<file path="src/rtl/dataplane_pkg.sv">
// Shared dataplane definitions: packer FSM states and width helpers
// that derive lane and counter widths from a word width in bits.
package dataplane_pkg;

  localparam int DEFAULT_DATA_WIDTH = 64;
  localparam int BYTES              = DEFAULT_DATA_WIDTH / 8;
  localparam int IDX_W              = $clog2(BYTES + 1);

  typedef enum logic [0:0] {
    FILL = 1'b0,
    HOLD = 1'b1
  } packerState_t;

  // Number of byte lanes in a word of the given width.
  function automatic int bytesOf(input int dataWidth);
    return dataWidth / 8;
  endfunction

  // Width needed to count 0..bytes valid bytes in a word.
  function automatic int idxWidthOf(input int dataWidth);
    return $clog2(dataWidth / 8 + 1);
  endfunction

  // Width of the lane pointer; never narrower than one bit.
  function automatic int cntWidthOf(input int dataWidth);
    return (dataWidth / 8 > 1) ? $clog2(dataWidth / 8) : 1;
  endfunction

endpackage

</file>
<file path="src/rtl/byte_packer.sv">
// Byte packer: collects an AXI-Stream byte stream into little-endian
// words (first byte in lane 0). A completed word moves into a single
// output register. If that register is still occupied, the accumulator
// freezes in HOLD and ingress stalls until the parser frees the slot.
module byte_packer
  import dataplane_pkg::*;
#(
  parameter int DATA_WIDTH = DEFAULT_DATA_WIDTH,
  localparam int LANES     = bytesOf(DATA_WIDTH),
  localparam int IDX_BITS  = idxWidthOf(DATA_WIDTH),
  localparam int CNT_BITS  = cntWidthOf(DATA_WIDTH)
) (
  input  logic                  clk,
  input  logic                  rst_n,
  input  logic [7:0]            s_axis_tdata,
  input  logic                  s_axis_tvalid,
  output logic                  s_axis_tready,
  input  logic                  s_axis_tlast,
  output logic [DATA_WIDTH-1:0] data_buffer,
  output logic [IDX_BITS-1:0]   idx,
  output logic                  last_flag,
  output logic                  word_valid,
  input  logic                  parser_ready,
  output logic [15:0]           frame_count
);

  packerState_t          r_state;
  packerState_t          w_nextState;

  logic [DATA_WIDTH-1:0] r_acc;
  logic [CNT_BITS-1:0]   r_cnt;
  logic                  r_accLast;

  logic [DATA_WIDTH-1:0] r_dataBuffer;
  logic [IDX_BITS-1:0]   r_idx;
  logic                  r_lastFlag;
  logic                  r_wordValid;
  logic [15:0]           r_frameCount;

  logic [DATA_WIDTH-1:0] w_accMerged;
  logic [IDX_BITS-1:0]   w_wordIdx;
  logic                  w_accept;
  logic                  w_complete;
  logic                  w_slotFree;
  logic                  w_transfer;
  logic                  w_loadFromIn;
  logic                  w_loadFromAcc;

  assign w_accept   = s_axis_tvalid && s_axis_tready;
  assign w_complete = w_accept && ((r_cnt == CNT_BITS'(LANES - 1)) || s_axis_tlast);
  assign w_slotFree = !r_wordValid || parser_ready;
  assign w_transfer = r_wordValid && parser_ready;
  assign w_wordIdx  = IDX_BITS'(r_cnt) + IDX_BITS'(1);

  // Accumulator contents with the incoming byte dropped into lane cnt.
  always_comb begin
    w_accMerged = r_acc;
    for (int k = 0; k < LANES; k++) begin
      if (r_cnt == CNT_BITS'(k)) begin
        w_accMerged[8*k +: 8] = s_axis_tdata;
      end
    end
  end

  // FSM state register.
  always_ff @(posedge clk) begin
    if (!rst_n) begin
      r_state <= FILL;
    end else begin
      r_state <= w_nextState;
    end
  end

  // Next state: park in HOLD when a word completes into an occupied slot.
  always_comb begin
    w_nextState = r_state;
    case (r_state)
      FILL:    if (w_complete && !w_slotFree) w_nextState = HOLD;
      HOLD:    if (w_slotFree)                w_nextState = FILL;
      default: w_nextState = FILL;
    endcase
  end

  // FSM outputs: ingress ready and which source loads the output register.
  always_comb begin
    s_axis_tready = rst_n && (r_state == FILL);
    w_loadFromIn  = (r_state == FILL) && w_complete && w_slotFree;
    w_loadFromAcc = (r_state == HOLD) && w_slotFree;
  end

  // Accumulator: gather bytes, freeze while held, clear once handed off.
  always_ff @(posedge clk) begin
    if (!rst_n) begin
      r_acc     <= '0;
      r_cnt     <= '0;
      r_accLast <= 1'b0;
    end else if (w_loadFromIn || w_loadFromAcc) begin
      r_acc     <= '0;
      r_cnt     <= '0;
      r_accLast <= 1'b0;
    end else if (w_accept) begin
      r_acc     <= w_accMerged;
      r_accLast <= s_axis_tlast;
      if (!w_complete) begin
        r_cnt <= r_cnt + CNT_BITS'(1);
      end
    end
  end

  // Output register: a load wins over a transfer so words go out back to back.
  always_ff @(posedge clk) begin
    if (!rst_n) begin
      r_dataBuffer <= '0;
      r_idx        <= '0;
      r_lastFlag   <= 1'b0;
      r_wordValid  <= 1'b0;
    end else if (w_loadFromIn) begin
      r_dataBuffer <= w_accMerged;
      r_idx        <= w_wordIdx;
      r_lastFlag   <= s_axis_tlast;
      r_wordValid  <= 1'b1;
    end else if (w_loadFromAcc) begin
      r_dataBuffer <= r_acc;
      r_idx        <= w_wordIdx;
      r_lastFlag   <= r_accLast;
      r_wordValid  <= 1'b1;
    end else if (w_transfer) begin
      r_dataBuffer <= '0;
      r_idx        <= '0;
      r_lastFlag   <= 1'b0;
      r_wordValid  <= 1'b0;
    end
  end

  // Count frames as their final word leaves toward the parser.
  always_ff @(posedge clk) begin
    if (!rst_n) begin
      r_frameCount <= '0;
    end else if (w_transfer && r_lastFlag) begin
      r_frameCount <= r_frameCount + 16'd1;
    end
  end

  assign data_buffer = r_dataBuffer;
  assign idx         = r_idx;
  assign last_flag   = r_lastFlag;
  assign word_valid  = r_wordValid;
  assign frame_count = r_frameCount;

endmodule

</file>
<file path="config.mk">
export PLATFORM = ihp-sg13g2
export DESIGN_NAME = byte_packer
export DESIGN_NICKNAME = d
export VERILOG_FILES = /design/src/rtl/dataplane_pkg.sv /design/src/rtl/byte_packer.sv
export SDC_FILE = /design/constraint.sdc
export NUM_CORES = 1
export LEC_CHECK = 0
export ABC_CLOCK_PERIOD_IN_PS = 1750
export BUFFER_PORTS_ARGS = -buffer_cell sg13g2_buf_2
export CAP_MARGIN = 20
export CORE_MARGIN = 20
export CORE_UTILIZATION = 58
export CTS_CLUSTER_DIAMETER = 40
export CTS_CLUSTER_SIZE = 8
export DETAILED_ROUTE_END_ITERATION = 10
export PLACE_DENSITY = 0.82
export SLEW_MARGIN = 25
export SYNTH_ARGS = -nofsm -noshare
export SYNTH_HDL_FRONTEND = slang
export SYNTH_SLANG_ARGS = --single-unit
</file>
<file path="constraint.sdc">
create_clock -name clk -period 1.75 [get_ports clk]
set_input_delay 0.2625 -clock clk [delete_from_list [all_inputs] [get_ports clk]]
set_output_delay 0.2625 -clock clk [all_outputs]
set_load 0.005 [all_outputs]
</file>
<file path="ihp-sg13g2_excerpts/config.mk">
# Excerpt of ihp-sg13g2/config.mk
# A value set with ?= is a default, which the design's own settings replace.
export DONT_USE_CELLS += \
sg13g2_lgcp_1 \
sg13g2_sighold \
sg13g2_slgcp_1 \
sg13g2_dfrbp_2
export IO_PLACER_V ?= Metal2
export IO_PLACER_H ?= Metal3
export MIN_ROUTING_LAYER    ?= Metal2
export MAX_ROUTING_LAYER    ?= Metal5
</file>
<file path="ihp-sg13g2_excerpts/tech.lef">
# Excerpt of ihp-sg13g2/lef/sg13g2_tech.lef
LAYER Metal1
  TYPE ROUTING ;
  DIRECTION HORIZONTAL ;
  PITCH 0.42 ;
  WIDTH 0.16 ;
END Metal1
LAYER Metal2
  TYPE ROUTING ;
  DIRECTION VERTICAL ;
  PITCH 0.48 ;
  WIDTH 0.20 ;
END Metal2
LAYER Metal3
  TYPE ROUTING ;
  DIRECTION HORIZONTAL ;
  PITCH 0.42 ;
  WIDTH 0.20 ;
END Metal3
LAYER Metal4
  TYPE ROUTING ;
  DIRECTION VERTICAL ;
  PITCH 0.48 ;
  WIDTH 0.20 ;
END Metal4
LAYER Metal5
  TYPE ROUTING ;
  DIRECTION HORIZONTAL ;
  PITCH 0.42 ;
  WIDTH 0.20 ;
END Metal5
# Excerpt of ihp-sg13g2/lef/sg13g2_stdcell.lef
SITE CoreSite
  CLASS CORE ;
  SIZE 0.48 BY 3.78 ;
END CoreSite
</file>
<file path="ihp-sg13g2_excerpts/setRC.tcl">
# Excerpt of ihp-sg13g2/setRC.tcl
# Resistance in kohm and capacitance in pF, per um of wire. Final timing uses extracted values instead.
set_layer_rc -layer Metal2 -resistance 2.53519E-03 -capacitance 1.69121E-04
set_layer_rc -layer Metal3 -resistance 1.54329E-03 -capacitance 1.82832E-04
set_layer_rc -layer Metal4 -resistance 6.31424E-04 -capacitance 1.66454E-04
set_layer_rc -layer Metal5 -resistance 6.84051E-04 -capacitance 8.57431E-05
set_wire_rc -signal -resistance 2.07259E-03 -capacitance 1.73072E-04
set_wire_rc -clock -resistance 2.48603E-03 -capacitance 1.44812E-04
</file>
<file path="ihp-sg13g2_excerpts/cells.lib">
/* Parts of the Liberty data used for synthesis and timing (excerpt, values as in the source). It
   holds, for a selection of cell families, the type with the most instances after synthesis of run
   1. It also covers part of the worst setup path after synthesis of run 1. Delay tables are given
   for some arcs of that path. Everything else is left out. */
/* ihp-sg13g2/lib/sg13g2_stdcell_typ_1p20V_25C.lib */
library (sg13g2_stdcell_typ_1p20V_25C) {
  delay_model : table_lookup;
  capacitive_load_unit (1,pf);
  leakage_power_unit : "1pW";
  time_unit : "1ns";
  voltage_unit : "1V";
  nom_temperature : 25;
  nom_voltage : 1.2;
  operating_conditions (sg13g2_stdcell_typ_1p20V_25C) {
    process : 1;
    temperature : 25;
    voltage : 1.2;
  }
  lu_table_template (TIMING_DELAY_7x7ds1) {
    variable_1 : input_net_transition;
    variable_2 : total_output_net_capacitance;
  }
  cell (sg13g2_a21oi_1) {
    area : 9.072;
    cell_leakage_power : 114.477;
    pin (Y) {
      direction : "output";
      function : "!((A1*A2)+B1)";
    }
    pin (A1) {
      direction : "input";
      capacitance : 0.00301392;
    }
    pin (A2) {
      direction : "input";
      capacitance : 0.00304949;
    }
    pin (B1) {
      direction : "input";
      capacitance : 0.00287829;
    }
  }
  cell (sg13g2_buf_2) {
    area : 9.072;
    pin (X) {
      direction : "output";
      function : "A";
      timing () {
        related_pin : "A";
        timing_sense : positive_unate;
        timing_type : combinational;
        cell_rise (TIMING_DELAY_7x7ds1) {
          index_1 ("0.0186, 0.0966, 0.174, 0.3294, 0.6408, 1.263, 2.5074");
          index_2 ("0.001, 0.0468, 0.078, 0.1296, 0.216, 0.36, 0.6");
          values ( \
            "0.0560683, 0.126202, 0.169967, 0.241918, 0.362315, 0.562233, 0.895548", \
            "0.0935084, 0.164723, 0.20844, 0.280341, 0.400506, 0.601202, 0.934418", \
            "0.117733, 0.190429, 0.234213, 0.306203, 0.42641, 0.626761, 0.960431", \
            "0.152792, 0.229717, 0.272788, 0.344359, 0.46425, 0.664215, 0.997503", \
            "0.200937, 0.287749, 0.330368, 0.401223, 0.520785, 0.719891, 1.05289", \
            "0.26609, 0.368462, 0.411913, 0.48229, 0.601108, 0.800279, 1.13212", \
            "0.354724, 0.48041, 0.528316, 0.600564, 0.719995, 0.917843, 1.24889" \
          );
        }
      }
    }
    pin (A) {
      direction : "input";
      capacitance : 0.00261926;
    }
  }
  cell (sg13g2_dfrbpq_1) {
    area : 48.9888;
    cell_leakage_power : 510.516;
    pin (Q) {
      direction : "output";
      function : "IQ";
    }
    pin (CLK) {
      direction : "input";
      capacitance : 0.00276968;
    }
    pin (D) {
      direction : "input";
      capacitance : 0.00141962;
    }
    pin (RESET_B) {
      direction : "input";
      capacitance : 0.00508666;
    }
    ff (IQ,IQN) {
      clear : "RESET_B'";
      clocked_on : "CLK";
      next_state : "D";
    }
  }
  cell (sg13g2_nand2_1) {
    area : 7.2576;
    cell_leakage_power : 81.2456;
    pin (Y) {
      direction : "output";
      function : "!(A*B)";
    }
    pin (A) {
      direction : "input";
      capacitance : 0.00288593;
    }
    pin (B) {
      direction : "input";
      capacitance : 0.00297812;
    }
  }
  cell (sg13g2_nand2_2) {
    area : 10.8864;
    pin (Y) {
      direction : "output";
      function : "!(A*B)";
      timing () {
        related_pin : "A";
        timing_sense : negative_unate;
        timing_type : combinational;
        cell_rise (TIMING_DELAY_7x7ds1) {
          index_1 ("0.0186, 0.0966, 0.174, 0.3294, 0.6408, 1.263, 2.5074");
          index_2 ("0.001, 0.0468, 0.078, 0.1296, 0.216, 0.36, 0.6");
          values ( \
            "0.0204448, 0.0866931, 0.130066, 0.201709, 0.321519, 0.521535, 0.854174", \
            "0.0389719, 0.129352, 0.17423, 0.246253, 0.366263, 0.566894, 0.898911", \
            "0.0479238, 0.162963, 0.213153, 0.287989, 0.408361, 0.608127, 0.94122", \
            "0.0586559, 0.215349, 0.278572, 0.365618, 0.493871, 0.696396, 1.0294", \
            "0.0700427, 0.290943, 0.376267, 0.490198, 0.644725, 0.866484, 1.20814", \
            "0.0791267, 0.387389, 0.510154, 0.665455, 0.870482, 1.14542, 1.53377", \
            "0.0791996, 0.503868, 0.678895, 0.90381, 1.19155, 1.56492, 2.05927" \
          );
        }
      }
    }
    pin (A) {
      direction : "input";
      capacitance : 0.00559162;
    }
    pin (B) {
      direction : "input";
      capacitance : 0.00571313;
    }
  }
  cell (sg13g2_o21ai_1) {
    area : 9.072;
    cell_leakage_power : 126.64;
    pin (Y) {
      direction : "output";
      function : "!((A1+A2)*B1)";
    }
    pin (A1) {
      direction : "input";
      capacitance : 0.00337155;
    }
    pin (A2) {
      direction : "input";
      capacitance : 0.0033406;
    }
    pin (B1) {
      direction : "input";
      capacitance : 0.00320963;
    }
  }
  cell (sg13g2_or4_1) {
    area : 14.5152;
    pin (X) {
      direction : "output";
      function : "(A+B+C+D)";
      timing () {
        related_pin : "B";
        timing_sense : positive_unate;
        timing_type : combinational;
        cell_fall (TIMING_DELAY_7x7ds1) {
          index_1 ("0.0186, 0.0966, 0.174, 0.3294, 0.6408, 1.263, 2.5074");
          index_2 ("0.001, 0.0234, 0.039, 0.0648, 0.108, 0.18, 0.3");
          values ( \
            "0.181325, 0.268258, 0.309495, 0.371542, 0.469797, 0.630878, 0.897487", \
            "0.207851, 0.294941, 0.336359, 0.39829, 0.496781, 0.65741, 0.924235", \
            "0.227657, 0.315357, 0.35701, 0.419156, 0.517663, 0.678368, 0.945088", \
            "0.258387, 0.349032, 0.391333, 0.45422, 0.553224, 0.714335, 0.981001", \
            "0.302247, 0.398725, 0.442148, 0.507058, 0.606433, 0.768389, 1.03559", \
            "0.357029, 0.466293, 0.512459, 0.57855, 0.680087, 0.842298, 1.10993", \
            "0.432133, 0.563084, 0.615348, 0.686853, 0.790873, 0.955316, 1.22272" \
          );
        }
      }
    }
    pin (A) {
      direction : "input";
      capacitance : 0.00258785;
    }
    pin (B) {
      direction : "input";
      capacitance : 0.00249715;
    }
    pin (C) {
      direction : "input";
      capacitance : 0.00246439;
    }
    pin (D) {
      direction : "input";
      capacitance : 0.00238229;
    }
  }
}
</file>
# The excerpt's cells in the synthesized netlist of run 1
[synth_cells_by_type] cell_type="dfrbpq_1" n=155 total_area_um2=7593.3
[synth_cells_by_type] cell_type="a21oi_1" n=144 total_area_um2=1306.4
[synth_cells_by_type] cell_type="nand2_1" n=86 total_area_um2=624.2
[synth_cells_by_type] cell_type="o21ai_1" n=74 total_area_um2=671.3
[synth_cells_by_type] cell_type="buf_2" n=28 total_area_um2=254.0
[synth_cells_by_type] cell_type="nand2_2" n=2 total_area_um2=21.8
[synth_cells_by_type] cell_type="or4_1" n=1 total_area_um2=14.5
[synth_cells_by_type] cell_type="types not in the excerpt (25)" n=286 total_area_um2=3075.0
[synth_cells_by_type] cell_type="all cells" n=776 total_area_um2=13560.4

# Slew, load and delay along the worst setup path after synthesis of run 1
# No wires, ideal clock.
[synth_launch] kind="input to register" input_arrival_ns=0.2625
[synth_arcs] cell_type="buf_2" pins="A->X" edges="rise->rise" in_slew_ns=0.0000 load_pF=0.0112 cell_delay_ns=0.0628 out_arrival_ns=0.3253
[synth_arcs] cell_type="nand3b_1" pins="C->Y" edges="rise->fall" in_slew_ns=0.0341 load_pF=0.0036 cell_delay_ns=0.0808 out_arrival_ns=0.4060
[synth_arcs] cell_type="buf_4" pins="A->X" edges="fall->fall" in_slew_ns=0.0578 load_pF=0.0239 cell_delay_ns=0.0973 out_arrival_ns=0.5033
[synth_arcs] cell_type="or4_1" pins="B->X" edges="fall->fall" in_slew_ns=0.0342 load_pF=0.0036 cell_delay_ns=0.1965 out_arrival_ns=0.6998
[synth_arcs] cell_type="buf_4" pins="A->X" edges="fall->fall" in_slew_ns=0.0438 load_pF=0.0334 cell_delay_ns=0.0971 out_arrival_ns=0.7970
[synth_arcs] cell_type="nand2_2" pins="A->Y" edges="fall->rise" in_slew_ns=0.0406 load_pF=0.0087 cell_delay_ns=0.0380 out_arrival_ns=0.8350
[synth_arcs] cell_type="buf_8" pins="A->X" edges="rise->rise" in_slew_ns=0.0407 load_pF=0.0194 cell_delay_ns=0.0738 out_arrival_ns=0.9088
[synth_arcs] cell_type="buf_8" pins="A->X" edges="rise->rise" in_slew_ns=0.0242 load_pF=0.0515 cell_delay_ns=0.0784 out_arrival_ns=0.9872
[synth_arcs] cell_type="buf_8" pins="A->X" edges="rise->rise" in_slew_ns=0.0390 load_pF=0.0315 cell_delay_ns=0.0777 out_arrival_ns=1.0649
[synth_arcs] cell_type="nor2_1" pins="B->Y" edges="rise->fall" in_slew_ns=0.0300 load_pF=0.0058 cell_delay_ns=0.0368 out_arrival_ns=1.1017
[synth_arcs] cell_type="nor3_2" pins="B->Y" edges="fall->rise" in_slew_ns=0.0419 load_pF=0.0014 cell_delay_ns=0.0739 out_arrival_ns=1.1756
[synth_path_end] t_arrival_ns=1.1756 t_required_ns=1.6250 setup_slack_ns=0.4494

==> results by stage, run 1 <==
CTS:
- Gates resized during post-CTS repair numbered 0.
- The number of H-tree levels is 5.
- The number of buffers on the longest clock path is 3.
- After clock tree synthesis, the clock-pin slew on the worst setup and hold paths is 0.02 ns.
- The insertion delay of the later-clocked pin in the worst-skew pair is 0.37 ns.
- CTS placed an instance of sg13g2_buf_8 at the clock tree root.
- The number of buffers added for setup after CTS is 0.
- The TritonCTS clock tree is done.
- In this run, post-CTS hold repair placed 0 buffers.
- Clock tree synthesis found a total of 155 sinks.
- The total CTS buffers is 49.

Layout:
- The number of antenna cells inserted is 0.
- The final-stage net count is 1111.
- The layout filler cell count is 970.
- Of the cells placed in the final design, the portion with a size suffix greater than 1 is 16.6%.
- The area growth from synthesis to layout is 25.1%.

Routing:
- The first detailed-routing pass took 4 iterations.
- The first routing iteration left 397 violations.
- In the detailed route, the total length drawn on Metal3 is 11800 um.
- The routed layout has 6423 vias.
- The average detailed-routed wire length per instance is 24.8 um.
- Summed over all layers, the routed wires come to 27300 um.
- The detail route stage leaves a number of antenna-violating nets equal to 0.
- The total Metal4 wirelength after detailed routing is 969 um.
- The via count normalized by instance count is 5.83.
- The Metal2 routed wirelength after detailed routing is 14500 um.
- After detailed routing, the number of remaining DRC violations is 0.

Critical path:
- Walking the worst path, the cells encountered are nand3b_1 > or4_1 > buf_2 > o21ai_1 > buf_1 > a22oi_1 > a21oi_1.
- The count of cells along the worst register-to-register path is 7.
- The highest net fanout along the worst path is 8.
- The startpoint type of the worst setup path is a flop.
- The setup check on the worst reg-to-reg path leaves a slack of 0.18 ns.
- The worst setup path category is reg2reg.
- The endpoint of the lowest-slack register-to-register path is data_buffer[52]$_SDFFE_PN0P_.
- On the critical path, the stage with the largest delay is an instance of sg13g2_or4_1.
- STA puts the critical path data required time at 1.98 ns.
- The source of the worst register-to-register timing path is r_state$_SDFF_PN0_.
- The endpoint type of the worst setup path is a flop.
- STA puts the critical path data arrival time at 1.80 ns.
- The worst stage delay on the critical path is 0.28 ns.

Place:
- The count of buffers added on input and output ports is 99.
- The wire-length estimate of the detail-placed layout is 20100 um.
- The placer congestion estimate is 0.514.

Worst hold path:
- The worst hold path was traced through 3 stages.
- The worst hold path belongs to the class in2reg.
- The worst-case hold path end point is r_acc[43]$_SDFFE_PP0P_.
- The worst hold path begins at s_axis_tdata[3].

Timing:
- The minimum clock period is 1.57 ns.
- Based on the critical path, the design can be clocked at up to 0.639 GHz.
- The final-report max-slew violation count is 0.
- The worst slack on hold paths is 0.0984 ns.
- The setup clock skew after layout is 0.00581 ns.
- Dividing the final minimum period by the clock period gives 89.4%.
- The worst relative slew slack is 83.2%.
- The total setup violations reported at the end of the flow is 0.
- The final setup TNS is 0 ns.
- Setup repair after global routing left no endpoint under its margin.
- The slew at the pin closest to its max-slew limit is 0.422 ns.
- The number of max-fanout violations in the final report is 1.
- The final hold violation count is 0.

Floorplanning:
- Pin placement for this block handled 100 I/O pins.
- The die is 193 um tall.
- Row generation in the floorplan step produced 39 rows.
- The floorplan step defined a die boundary enclosing 0.0372 mm2.
- The core region is 0.0225 mm2.
- The initial core utilization is 60.3%.
- The tapcell count is 0.
- The die width is 193 um.

Global routing:
- The via count of the first global-routing pass was 6363.
- Entering global routing, the biggest net connects 17 pins.
- The number of antenna violations at the first check in global routing is 0.
- The wire length of the first global-routing pass is 42600 um.
- Global routing used 9.85% of the available tracks.
- The overflow left after global routing is 0.

Synth:
- The cell area after synthesis is 0.0136 mm2.
- In this run the mean area of a mapped cell was 17.5 um2.
- The synthesis warning total is 1.
- The flip-flop and latch count after synthesis is 155.
- The most used flip-flop cell after synthesis is sg13g2_dfrbpq_1.
- The sequential cell area fraction in the yosys report is 56.0%.
- In this run, distinct cell masters in the synthesized netlist total 32.
- The number of standard cells after synthesis is 776.

Run status:
- The checks that failed: max-fanout violations.
- The run finished, with violations left.

Job:
- The tool flagged a number of max-cap violations equal to 0.

Power and ir drop:
- The analysis attributes to cell leakage a power of 455 nW.
- Power spread over the standard cell area amounts to 550 mW/mm2.
- Across the VDD grid, the largest voltage drop is 15.4 mV.
## synthesized netlist by cell type, drive strengths merged (2+ instances only)
library cell  instances  area share (%)
a21oi               144             9.6
a22oi                60             4.8
and2                  4            0.27
and3                  3            0.28
and4                  2            0.21
buf                  85             7.3
dfrbpq              155              56
inv                   6            0.25
nand2                88             4.8
nand2b               60             4.0
nand3                15             1.0
nand4                 5            0.40
nor2                 30             1.6
nor2b                 7            0.58
nor3                 13             1.3
nor4                  3            0.40
o21ai                74             5.0
xnor2                 4            0.43
xor2                 13             1.4
## placed cells by master (no fill, tap or decap), types with 4 or more instances in the layout
cell type / synthesis / layout
sg13g2_nand2_1: 86 / 86
sg13g2_nand4_1: 5 / 5
sg13g2_tiehi: 1 / 155
sg13g2_buf_4: 13 / 10
sg13g2_buf_2: 28 / 106
sg13g2_nand2b_1: 60 / 60
sg13g2_nor3_2: 8 / 8
sg13g2_buf_1: 30 / 85
sg13g2_a21oi_1: 144 / 144
sg13g2_buf_16: 0 / 16
sg13g2_xnor2_1: 4 / 4
sg13g2_xor2_1: 13 / 13
sg13g2_and2_1: 4 / 4
sg13g2_nor3_1: 5 / 5
sg13g2_nand3_1: 15 / 15
sg13g2_dfrbpq_1: 155 / 155
sg13g2_o21ai_1: 74 / 74
sg13g2_buf_8: 14 / 34
sg13g2_inv_1: 5 / 10
sg13g2_a22oi_1: 60 / 60
sg13g2_nor2b_2: 4 / 4
sg13g2_nor2_1: 30 / 30
## critical path, delay by kind of cell, from the launching register on
| family | cells | cell delay [ns] |
|---|---|---|
| DFF | 1 | 0.24 |
| and+or+nand+nor | 2 | 0.45 |
| buffers and inverters | 2 | 0.35 |
| AOI/OAI and AO/OA | 3 | 0.41 |
## logic make-up after synthesis
logic type | Yosys count | share of synthesized area [%]
simple gates | 234 | 15.2
compound gates | 278 | 19.4
buf+inv | 91 | 7.56
flops | 155 | 56.0
xor+xnor | 17 | 1.82
other cells | 1 | 0.0535
## where the power goes
part | internal [mW] | total (mW) | switching (mW)
Clock | 2.72 | 3.92 | 1.20
Combinational | 0.152 | 0.426 | 0.273
Sequential | 4.95 | 4.99 | 0.0430
Total | 7.82 | 9.34 | 1.52
## layer usage
metal / track usage, % / vias to the layer above / part of all wire, %
Metal4: 0.0121 / 6 / 3.5
Metal5: 0 / - / 0.26
Metal1: - / 3312 / -
Metal3: 15.2 / 182 / 43
Metal2: 25.3 / 2923 / 53
## how the worst max path moves through the flow
stage                       startpoint  cells after the start                      endpoint
2_1_floorplan                    rst_n                     11        last_flag$_SDFFE_PN0P_
3_3_place_gp                     rst_n                      8  data_buffer[54]$_SDFFE_PN0P_
3_5_place_dp                     rst_n                      9        r_acc[40]$_SDFFE_PP0P_
4_1_cts             r_state$_SDFF_PN0_                      7  data_buffer[52]$_SDFFE_PN0P_
5_1_grt        word_valid$_SDFFE_PN0P_                      7        r_acc[49]$_SDFFE_PP0P_
6_report            r_state$_SDFF_PN0_                      7  data_buffer[52]$_SDFFE_PN0P_
## per-stage QoR
| stage | instances | utilization (%) | cell area [um2] | setup WS, ns | power [mW] |
|---|---|---|---|---|---|
| floorplan | 930 | - | 14700 | 0.449 | 5.28 |
| global placement | 1047 | 68.6 | 15400 | 0.183 | 5.44 |
| detailed placement | 1047 | 68.6 | 15400 | 0.125 | 5.45 |
| CTS | 1101 | 75.4 | 17000 | 0.178 | 9.35 |
| global route | 1101 | 75.4 | 17000 | 0.0693 | 9.58 |
| finish | 1101 | 75.4 | 17000 | 0.185 | 9.34 |
## state kept, by name (all words and copies together), names as in the netlist
name,count
word_valid,1
r_accLast,1
r_state,1
last_flag,1
r_acc,64
frame_count,16
idx,4
r_cnt,3
data_buffer,64
## cell type report
class                           instances  area (um2)  area share, %
Timing Repair Buffer                  202        1750           10.3
Clock buffer                           49        1500           8.86
Tie cell                              155        1120           6.63
Inverter                                6        34.5          0.203
Clock inverter                          5        27.2          0.160
Multi-Input combinational cell        529        4940           29.1
Sequential cell                       155        7590           44.7
No activity file was read; power rests on OpenSTA's default activity.
==> run 2: changes to the inputs <==
BUFFER_PORTS_ARGS = default   (was -buffer_cell sg13g2_buf_2)
CORE_UTILIZATION = 62   (was 58)
DONT_BUFFER_PORTS = 1   (was default)
==> run 2 against run 1 <==
  * The run ends with negative hold slack, max-fanout violations unresolved
  * Final cell count down 11%
  * Non-clock buffer count down 124
  * Critical path depth down 2
  * Setup slack got worse by 0.052 ns
  * Routed wire length is 0.40% higher
  * Sequential cell count stayed put
  * Design area down 6.8%
  * Via count decreased by 2.9%
  * Fmax down 3.2%
  * Clock skew about the same
  * Combinational power is 38% lower
  * Critical endpoint is now data_buffer[42]$_SDFFE_PN0P_
  * Largest power group unchanged
  * Highest routed layer unchanged
==> results by stage, run 2 (synthesis gave the netlist of run 1 again) <==
Run status:
- The flow ran to the end, but the final reports show violations.
- The checks that failed: negative hold slack, max-fanout violations.

Layout:
- The area added between synthesis and finish is 16.6%.
- The layout filler cell count is 891 (-8.1%).
- The final-stage net count came to 987 (-11%).
- The number of antenna cells inserted was 0 (unchanged).
- Leaving out fill and tap cells, the most frequent cells in the layout are sg13g2_dfrbpq_1, sg13g2_tiehi, sg13g2_a21oi_1, sg13g2_nand2_1, sg13g2_o21ai_1.
- The ratio of cells with drive above 1 in the final layout was 7.06% (-9.6 points).
- The post-layout instance count excluding filler cells is 977 (-11%).
- The final core utilization is 74.7% (-0.67 points).

Routing:
- The number of violations reported at the end of detailed-routing iteration 0 was 516 (+30%).
- The sum of routed wire length over all layers is 27400 um (+0.40%).
- The final antenna-violating net count was 0 (unchanged).
- The average detailed-routed wire length per instance is 28.1 um (+13%).
- The via count normalized by instance count is 6.38 (+9.4%).
- The count of vias placed by the detailed router is 6238 (-2.9%).
- The post-detailed-route DRC marker count came to 0 (unchanged).
- The length of routed Metal3 wiring is 11300 um (-3.7%).
- The Metal2 routed wirelength after detailed routing was 14900 um (+2.8%).
- The total Metal4 wirelength after detailed routing is 1160 um (+20%).
- The detailed-routing iteration count for the pre-antenna-repair pass came to 5 (+1).

Critical path:
- The endpoint of the lowest-slack register-to-register path is data_buffer[42]$_SDFFE_PN0P_.
- The worst setup path is launched from a flop.
- The launch point of the worst path is r_state$_SDFF_PN0_.
- The required time of the critical path is 1.98 ns (about the same).
- The arrival time at the worst endpoint is 1.84 ns (+0.04 ns).
- The worst setup path category is reg2reg.
- Following the worst setup path forward leads to its endpoint at data_buffer[42]$_SDFFE_PN0P_.
- The count of cells along the worst register-to-register path was 5 (-2).
- The highest net fanout along the worst path came to 8 (unchanged).
- The setup slack of the worst register-to-register path is 0.13 ns (-0.05 ns).
- The endpoint type of the worst setup path is a flop.
- The worst register-to-register path begins at r_state$_SDFF_PN0_.

CTS:
- The clock transition at the registers of the reported paths was 0.03 ns (about the same).
- The number of buffers on the longest clock path was 3 (unchanged).
- The total CTS buffers is 49 (unchanged).
- The number of gates resized after CTS is 0 (unchanged).
- The TritonCTS clock tree is done.
- The number of clock sinks is 155 (unchanged).
- The insertion delay of the later-clocked pin in the worst-skew pair came to 0.37 ns (about the same).
- The number of H-tree levels is 5 (unchanged).
- The cell sitting at the root of the clock tree is a sg13g2_buf_8.

Global routing:
- The largest net degree at the start of global routing is 68 (+51).
- The overflow left after global routing is 0 (unchanged).
- The via count of the first global-routing pass is 5894 (-7.4%).
- The wire length of the first global-routing pass is 42000 um (-1.5%).
- The number of antenna violations at the first check in global routing is 0 (unchanged).
- The aggregate global-route resource usage is 10.3% (+0.46 points).

Timing:
- Setup repair after global routing left no endpoint under its margin.
- The final hold violation count is 4 (+4).
- The worst relative slew slack is 79.9% (-3.3 points).
- The final setup TNS came to 0 ns (unchanged).
- The setup clock skew after layout is 0.00578 ns (-0.0000250 ns).
- The number of max-fanout violations in the final report came to 1 (unchanged).
- The slew at the pin closest to its max-slew limit is 0.505 ns (+0.0831 ns).
- The share of the cycle needed by the critical path after routing is 92.4% (+2.9 points).
- The minimum clock period is 1.62 ns (+0.0515 ns).
- The final-report max-slew violation count is 0 (unchanged).
- The worst slack on hold paths is -0.00697 ns (-0.105 ns).
- The total setup violations reported at the end of the flow came to 0 (unchanged).
- The timing-limited maximum frequency is 0.619 GHz (-3.2%).

Floorplanning:
- The tapcell count is 0 (unchanged).
- The vertical die dimension is 188 um (-2.6%).
- The number of standard-cell rows in the floorplan was 38 (-2.6%).
- The die width came to 188 um (-2.6%).
- The number of primary I/O pins is 100 (unchanged).
- The total die area is 0.0353 mm2 (-5.1%).
- The initial core utilization is 64.1% (+3.8 points).
- The core box area was 0.0212 mm2 (-5.9%).

Job:
- The max-cap check violation count was 0 (unchanged).

Power and ir drop:
- The static leakage came to 430 nW (-5.6%).
- The worst ir drop on vdd is 10.4 mV (-33%).
- The areal power density over the cells was 580 mW/mm2 (+5.5%).

Worst hold path:
- The class of the most critical hold timing path is in2reg.

Place:
- The post-placement cell count came to 920 (-12%).
- The placer congestion estimate was 0.526 (+2.2%).
- The detailed-placement wirelength estimate is 19400 um (-3.5%).
- The port buffer count is 0 (-100%).
## run 2: cell count changes in the layout (fill, tap and decap cells not counted), sizes merged
cell / previous run / this run
buf: 251 / 124
dlygate4sd3: 0 / 3
## run 2: report_power, final
part	internal, mW	total, mW	switching [mW]
sequential	4.95	5.02	0.0639
combinational	0.0783	0.264	0.186
clock	2.72	3.90	1.18
total	7.75	9.18	1.43
## run 2: routing by layer
layer,GRT usage [%],part of all wire [%],up-vias
Metal1,-,-,3058
Metal2,27.8,54,2957
Metal3,14.8,41,221
Metal4,0.151,4.2,2
Metal5,0,0.066,-
## run 2: area by class of cell
class / instances / area (um2) / area share, %
Sequential cell: 155 / 7590 / 48.0
Multi-Input combinational cell: 529 / 4940 / 31.2
Clock buffer: 49 / 1500 / 9.51
Tie cell: 155 / 1120 / 7.11
Timing Repair Buffer: 78 / 599 / 3.78
Inverter: 6 / 34.5 / 0.218
Clock inverter: 5 / 27.2 / 0.172
## run 2: how the worst min path moves through the flow
| stage | from | endpoint | slack [ns] | cells after the start |
|---|---|---|---|---|
| after global placement | r_acc[27]$_SDFFE_PP0P_ | r_acc[27]$_SDFFE_PP0P_ | 0.29 | 2 |
| final | rst_n | data_buffer[58]$_SDFFE_PN0P_ | -0.007 | 2 |
| after CTS | s_axis_tdata[1] | r_acc[25]$_SDFFE_PP0P_ | 0.0007 | 2 |
| after global routing | s_axis_tdata[1] | r_acc[33]$_SDFFE_PP0P_ | 0.002 | 2 |
| after floorplan | r_acc[24]$_SDFFE_PP0P_ | data_buffer[24]$_SDFFE_PN0P_ | 0.27 | 2 |
| after detailed placement | r_acc[24]$_SDFFE_PP0P_ | data_buffer[24]$_SDFFE_PN0P_ | 0.29 | 2 |
## run 2: metrics by stage
stage	area, um2	worst slack [ns]	power [mW]
2_1_floorplan	14700	0.449	5.28
5_1_grt	15800	0.0147	9.42
3_5_place_dp	14200	0.170	5.30
6_report	15800	0.133	9.18
3_3_place_gp	14200	0.230	5.29
4_1_cts	15800	0.159	9.19
## run 2: worst max-delay path, stage by stage (launching register included)
cell             delay, ns
sg13g2_dfrbpq_1       0.24
sg13g2_nand3b_1       0.15
sg13g2_or4_1          0.34
sg13g2_o21ai_1        0.40
sg13g2_a22oi_1        0.20
sg13g2_a21oi_1        0.14
## run 2: repair_timing
item                                   in CTS  in global routing
endpoints found under the hold margin       1                  4
setup buffers                               0                  0
hold buffers                                1                  2
==> run 3: changes to the inputs <==
ABC_CLOCK_PERIOD_IN_PS = 1900   (was 1750)
CAP_MARGIN = 0   (was 20)
clock period = 1.9 ns   (was 1.75 ns; I/O delays follow)
==> run 3 against run 2 <==
  * The run ends with max-fanout violations unresolved
  * Clock-buffer cell count is the same
  * Design area up 0.58%
  * Combinational power decreased by 3%
  * Sequential cell count stayed put
  * Global-route usage is 0.085 points higher
  * Die area unchanged
  * Critical path type unchanged
==> results by stage, run 3 (synthesis gave the netlist of run 1 again) <==
Place:
- The worst setup timing slack at the placement stage is 0.101 ns (-0.0692 ns).
- The port buffer count is 0 (unchanged).
- The area of placed instances is 0.0143 mm2 (+0.32%).
- The detailed-placement wirelength estimate is 19300 um (-0.19%).
- The placer congestion estimate was 0.527 (+0.32%).

CTS:
- The number of clock sinks came to 155 (unchanged).
- TritonCTS built the clock tree.
- The total CTS buffers is 49 (unchanged).
- The insertion delay of the later-clocked pin in the worst-skew pair is 0.38 ns (about the same).
- The clock transition at the registers of the reported paths came to 0.03 ns (about the same).
- The number of buffers on the longest clock path is 3 (unchanged).
- The CTS root buffer is sg13g2_buf_8.
- The number of H-tree levels is 5 (unchanged).

Layout:
- The library cells used most frequently in the layout, excluding fill and tap cells, are sg13g2_dfrbpq_1, sg13g2_tiehi, sg13g2_a21oi_1, sg13g2_nand2_1, sg13g2_o21ai_1.
- The ratio of cells with drive above 1 in the final layout is 7.23% (+0.17 points).
- The number of antenna cells inserted was 0 (unchanged).
- The final-stage net count was 992 (+0.51%).
- From synthesis to final layout, the design area changed by 17.3%.
- The final cell area excluding filler cells is 0.0159 mm2 (+0.58%).

Critical path:
- The endpoint type of the worst setup path is a flop.
- The highest net fanout along the worst path is 8 (unchanged).
- The required time of the critical path is 2.14 ns (+0.16 ns).
- The arrival time at the worst endpoint came to 1.97 ns (+0.13 ns).
- The worst setup path category is reg2reg.
- The startpoint type of the worst setup path is a flop.

Routing:
- The number of violations reported at the end of detailed-routing iteration 0 was 419 (-19%).
- The sum of routed wire length over all layers came to 27900 um (+1.7%).
- The final antenna-violating net count is 0 (unchanged).
- The detailed-routing iteration count for the pre-antenna-repair pass is 5 (unchanged).
- The average detailed-routed wire length per instance came to 28.4 um (+1.2%).
- The count of vias placed by the detailed router is 6225 (-0.21%).
- The via count normalized by instance count came to 6.34 (-0.72%).
- The length of routed Metal3 wiring came to 11600 um (+2.7%).
- The post-detailed-route DRC marker count is 0 (unchanged).
- The Metal2 routed wirelength after detailed routing was 14900 um (-0.13%).
- The total Metal4 wirelength after detailed routing is 1370 um (+18%).

Timing:
- The total setup violations reported at the end of the flow is 0 (unchanged).
- The worst slack on hold paths is 0.0183 ns (+0.0253 ns).
- The final setup TNS is 0 ns (unchanged).
- The number of max-fanout violations in the final report is 1 (unchanged).
- The final-report max-slew violation count is 0 (unchanged).
- The share of the cycle needed by the critical path after routing is 91.5% (-0.91 points).
- The worst relative slew slack is 83.0% (+3.1 points).
- The smallest setup slack after layout is 0.162 ns (+0.0288 ns).
- The slew at the pin closest to its max-slew limit was 0.426 ns (-0.0788 ns).
- The setup clock skew after layout came to 0.0153 ns (+0.00953 ns).
- Setup repair after global routing left no endpoint under its margin.
- The minimum clock period is 1.74 ns (+0.121 ns).
- The timing-limited maximum frequency is 0.575 GHz (-7.0%).
- The final hold violation count was 0 (-4).

Floorplanning:
- The total die area is 0.0353 mm2 (unchanged).
- The initial core utilization is 64.1% (unchanged).
- The vertical die dimension is 188 um (unchanged).
- The die width is 188 um (unchanged).
- The core box area is 0.0212 mm2 (unchanged).
- The number of primary I/O pins is 100 (unchanged).
- The number of standard-cell rows in the floorplan is 38 (unchanged).
- The tapcell count is 0 (unchanged).

Global routing:
- The aggregate global-route resource usage is 10.4% (+0.085 points).
- The overflow left after global routing was 0 (unchanged).
- The via count of the first global-routing pass is 6046 (+2.6%).
- The number of antenna violations at the first check in global routing is 0 (unchanged).
- The largest net degree at the start of global routing came to 68 (unchanged).
- The wire length of the first global-routing pass is 42700 um (+1.8%).

Run status:
- The run finished, with violations left.
- The final reports fail on max-fanout violations.

Power and ir drop:
- The worst ir drop on vdd is 6.85 mV (-34%).
- The combinational power share is 3.0% (about the same).
- The static leakage is 433 nW (+0.78%).
- The switching power of the nets was 1.33 mW (-7.2%).
- The sequential share of power came to 54.5% (about the same).
- The switching share of total power is 15.7% (+0.090 points).
- The areal power density over the cells came to 532 mW/mm2 (-8.2%).
- The clock share of power is 42.4% (about the same).
- The overall power consumption is 8.47 mW (-7.7%).
- The internal power came to 7.14 mW (-7.8%).

Worst hold path:
- The class of the most critical hold timing path is in2reg.

Job:
- The max-cap check violation count came to 0 (unchanged).
[run 3: cell count changes in the layout (fill, tap and decap cells not counted)]
| cell | previous run | this run |
|---|---|---|
| sg13g2_buf_2 | 3 | 2 |
| sg13g2_dlygate4sd3_1 | 3 | 5 |
| sg13g2_buf_8 | 33 | 35 |
| sg13g2_buf_1 | 72 | 73 |
| sg13g2_buf_4 | 0 | 1 |
[run 3: area by class of cell]
| type | instances | area [um2] |
|---|---|---|
| flip-flops and latches | 155 | 7590 |
| tie cells | 155 | 1120 |
| clock buffers | 49 | 1500 |
| inverters | 6 | 34.5 |
| multi-input cells | 529 | 4940 |
| fillers | 853 | 5250 |
| clock inverters | 5 | 27.2 |
| repair buffers | 83 | 691 |
[run 3: routing by layer]
metal / global-route usage, % / vias to the layer above / share of wire (%)
Metal3: 15.5 / 239 / 42
Metal5: 0 / - / 0
Metal4: 0.390 / 0 / 4.9
Metal1: - / 3065 / -
Metal2: 27.1 / 2921 / 53
[run 3: worst max-delay path: stages, from the launching register on]
cell and delay (ns):
sg13g2_dfrbpq_1 0.23, sg13g2_nand2b_1 0.25, sg13g2_a21oi_1 0.21, sg13g2_nand2_2 0.20, sg13g2_buf_2 0.17, sg13g2_buf_4 0.09
sg13g2_buf_1 0.10, sg13g2_buf_1 0.15, sg13g2_o21ai_1 0.14, sg13g2_a21oi_1 0.06
[run 3: timing repair]
| item | in CTS | in global routing |
|---|---|---|
| endpoints found under the hold margin | 0 | 7 |
| setup buffers | 0 | 2 |
| hold buffers | 0 | 5 |
| endpoints found under the setup margin | 0 | 2 |
| gates resized for setup | 0 | 0 |
[run 3: worst paths after layout]
check / from / end / slack [ns] / cells after the start
setup / recovery: word_valid$_SDFFE_PN0P_ / data_buffer[36]$_SDFFE_PN0P_ / 0.16 / 9
hold / removal: rst_n / data_buffer[60]$_SDFFE_PN0P_ / 0.02 / 2
setup reg to reg: word_valid$_SDFFE_PN0P_ / data_buffer[36]$_SDFFE_PN0P_ / 0.16 / 9
hold reg to reg: r_accLast$_SDFFE_PP0P_ / r_accLast$_SDFFE_PP0P_ / 0.30 / 2
[run 3: through the flow]
| stage | utilization (%) | cells |
|---|---|---|
| 3_3_place_gp | 67.3 | 916 |
| 6_report | 75.2 | 982 |
| 3_5_place_dp | 67.5 | 921 |
| 2_1_floorplan | - | 930 |
| 5_1_grt | 75.2 | 982 |
| 4_1_cts | 74.7 | 975 |
[run 3: power groups by stage]
| stage | Sequential (mW) | Combinational (mW) | Clock [mW] |
|---|---|---|---|
| 2_1_floorplan | 4.63 | 0.239 | 0 |
| 3_3_place_gp | 4.66 | 0.217 | 0 |
| 3_5_place_dp | 4.66 | 0.232 | 0 |
| 4_1_cts | 4.63 | 0.236 | 3.61 |
| 5_1_grt | 4.63 | 0.287 | 3.76 |
| 6_report | 4.62 | 0.257 | 3.59 |
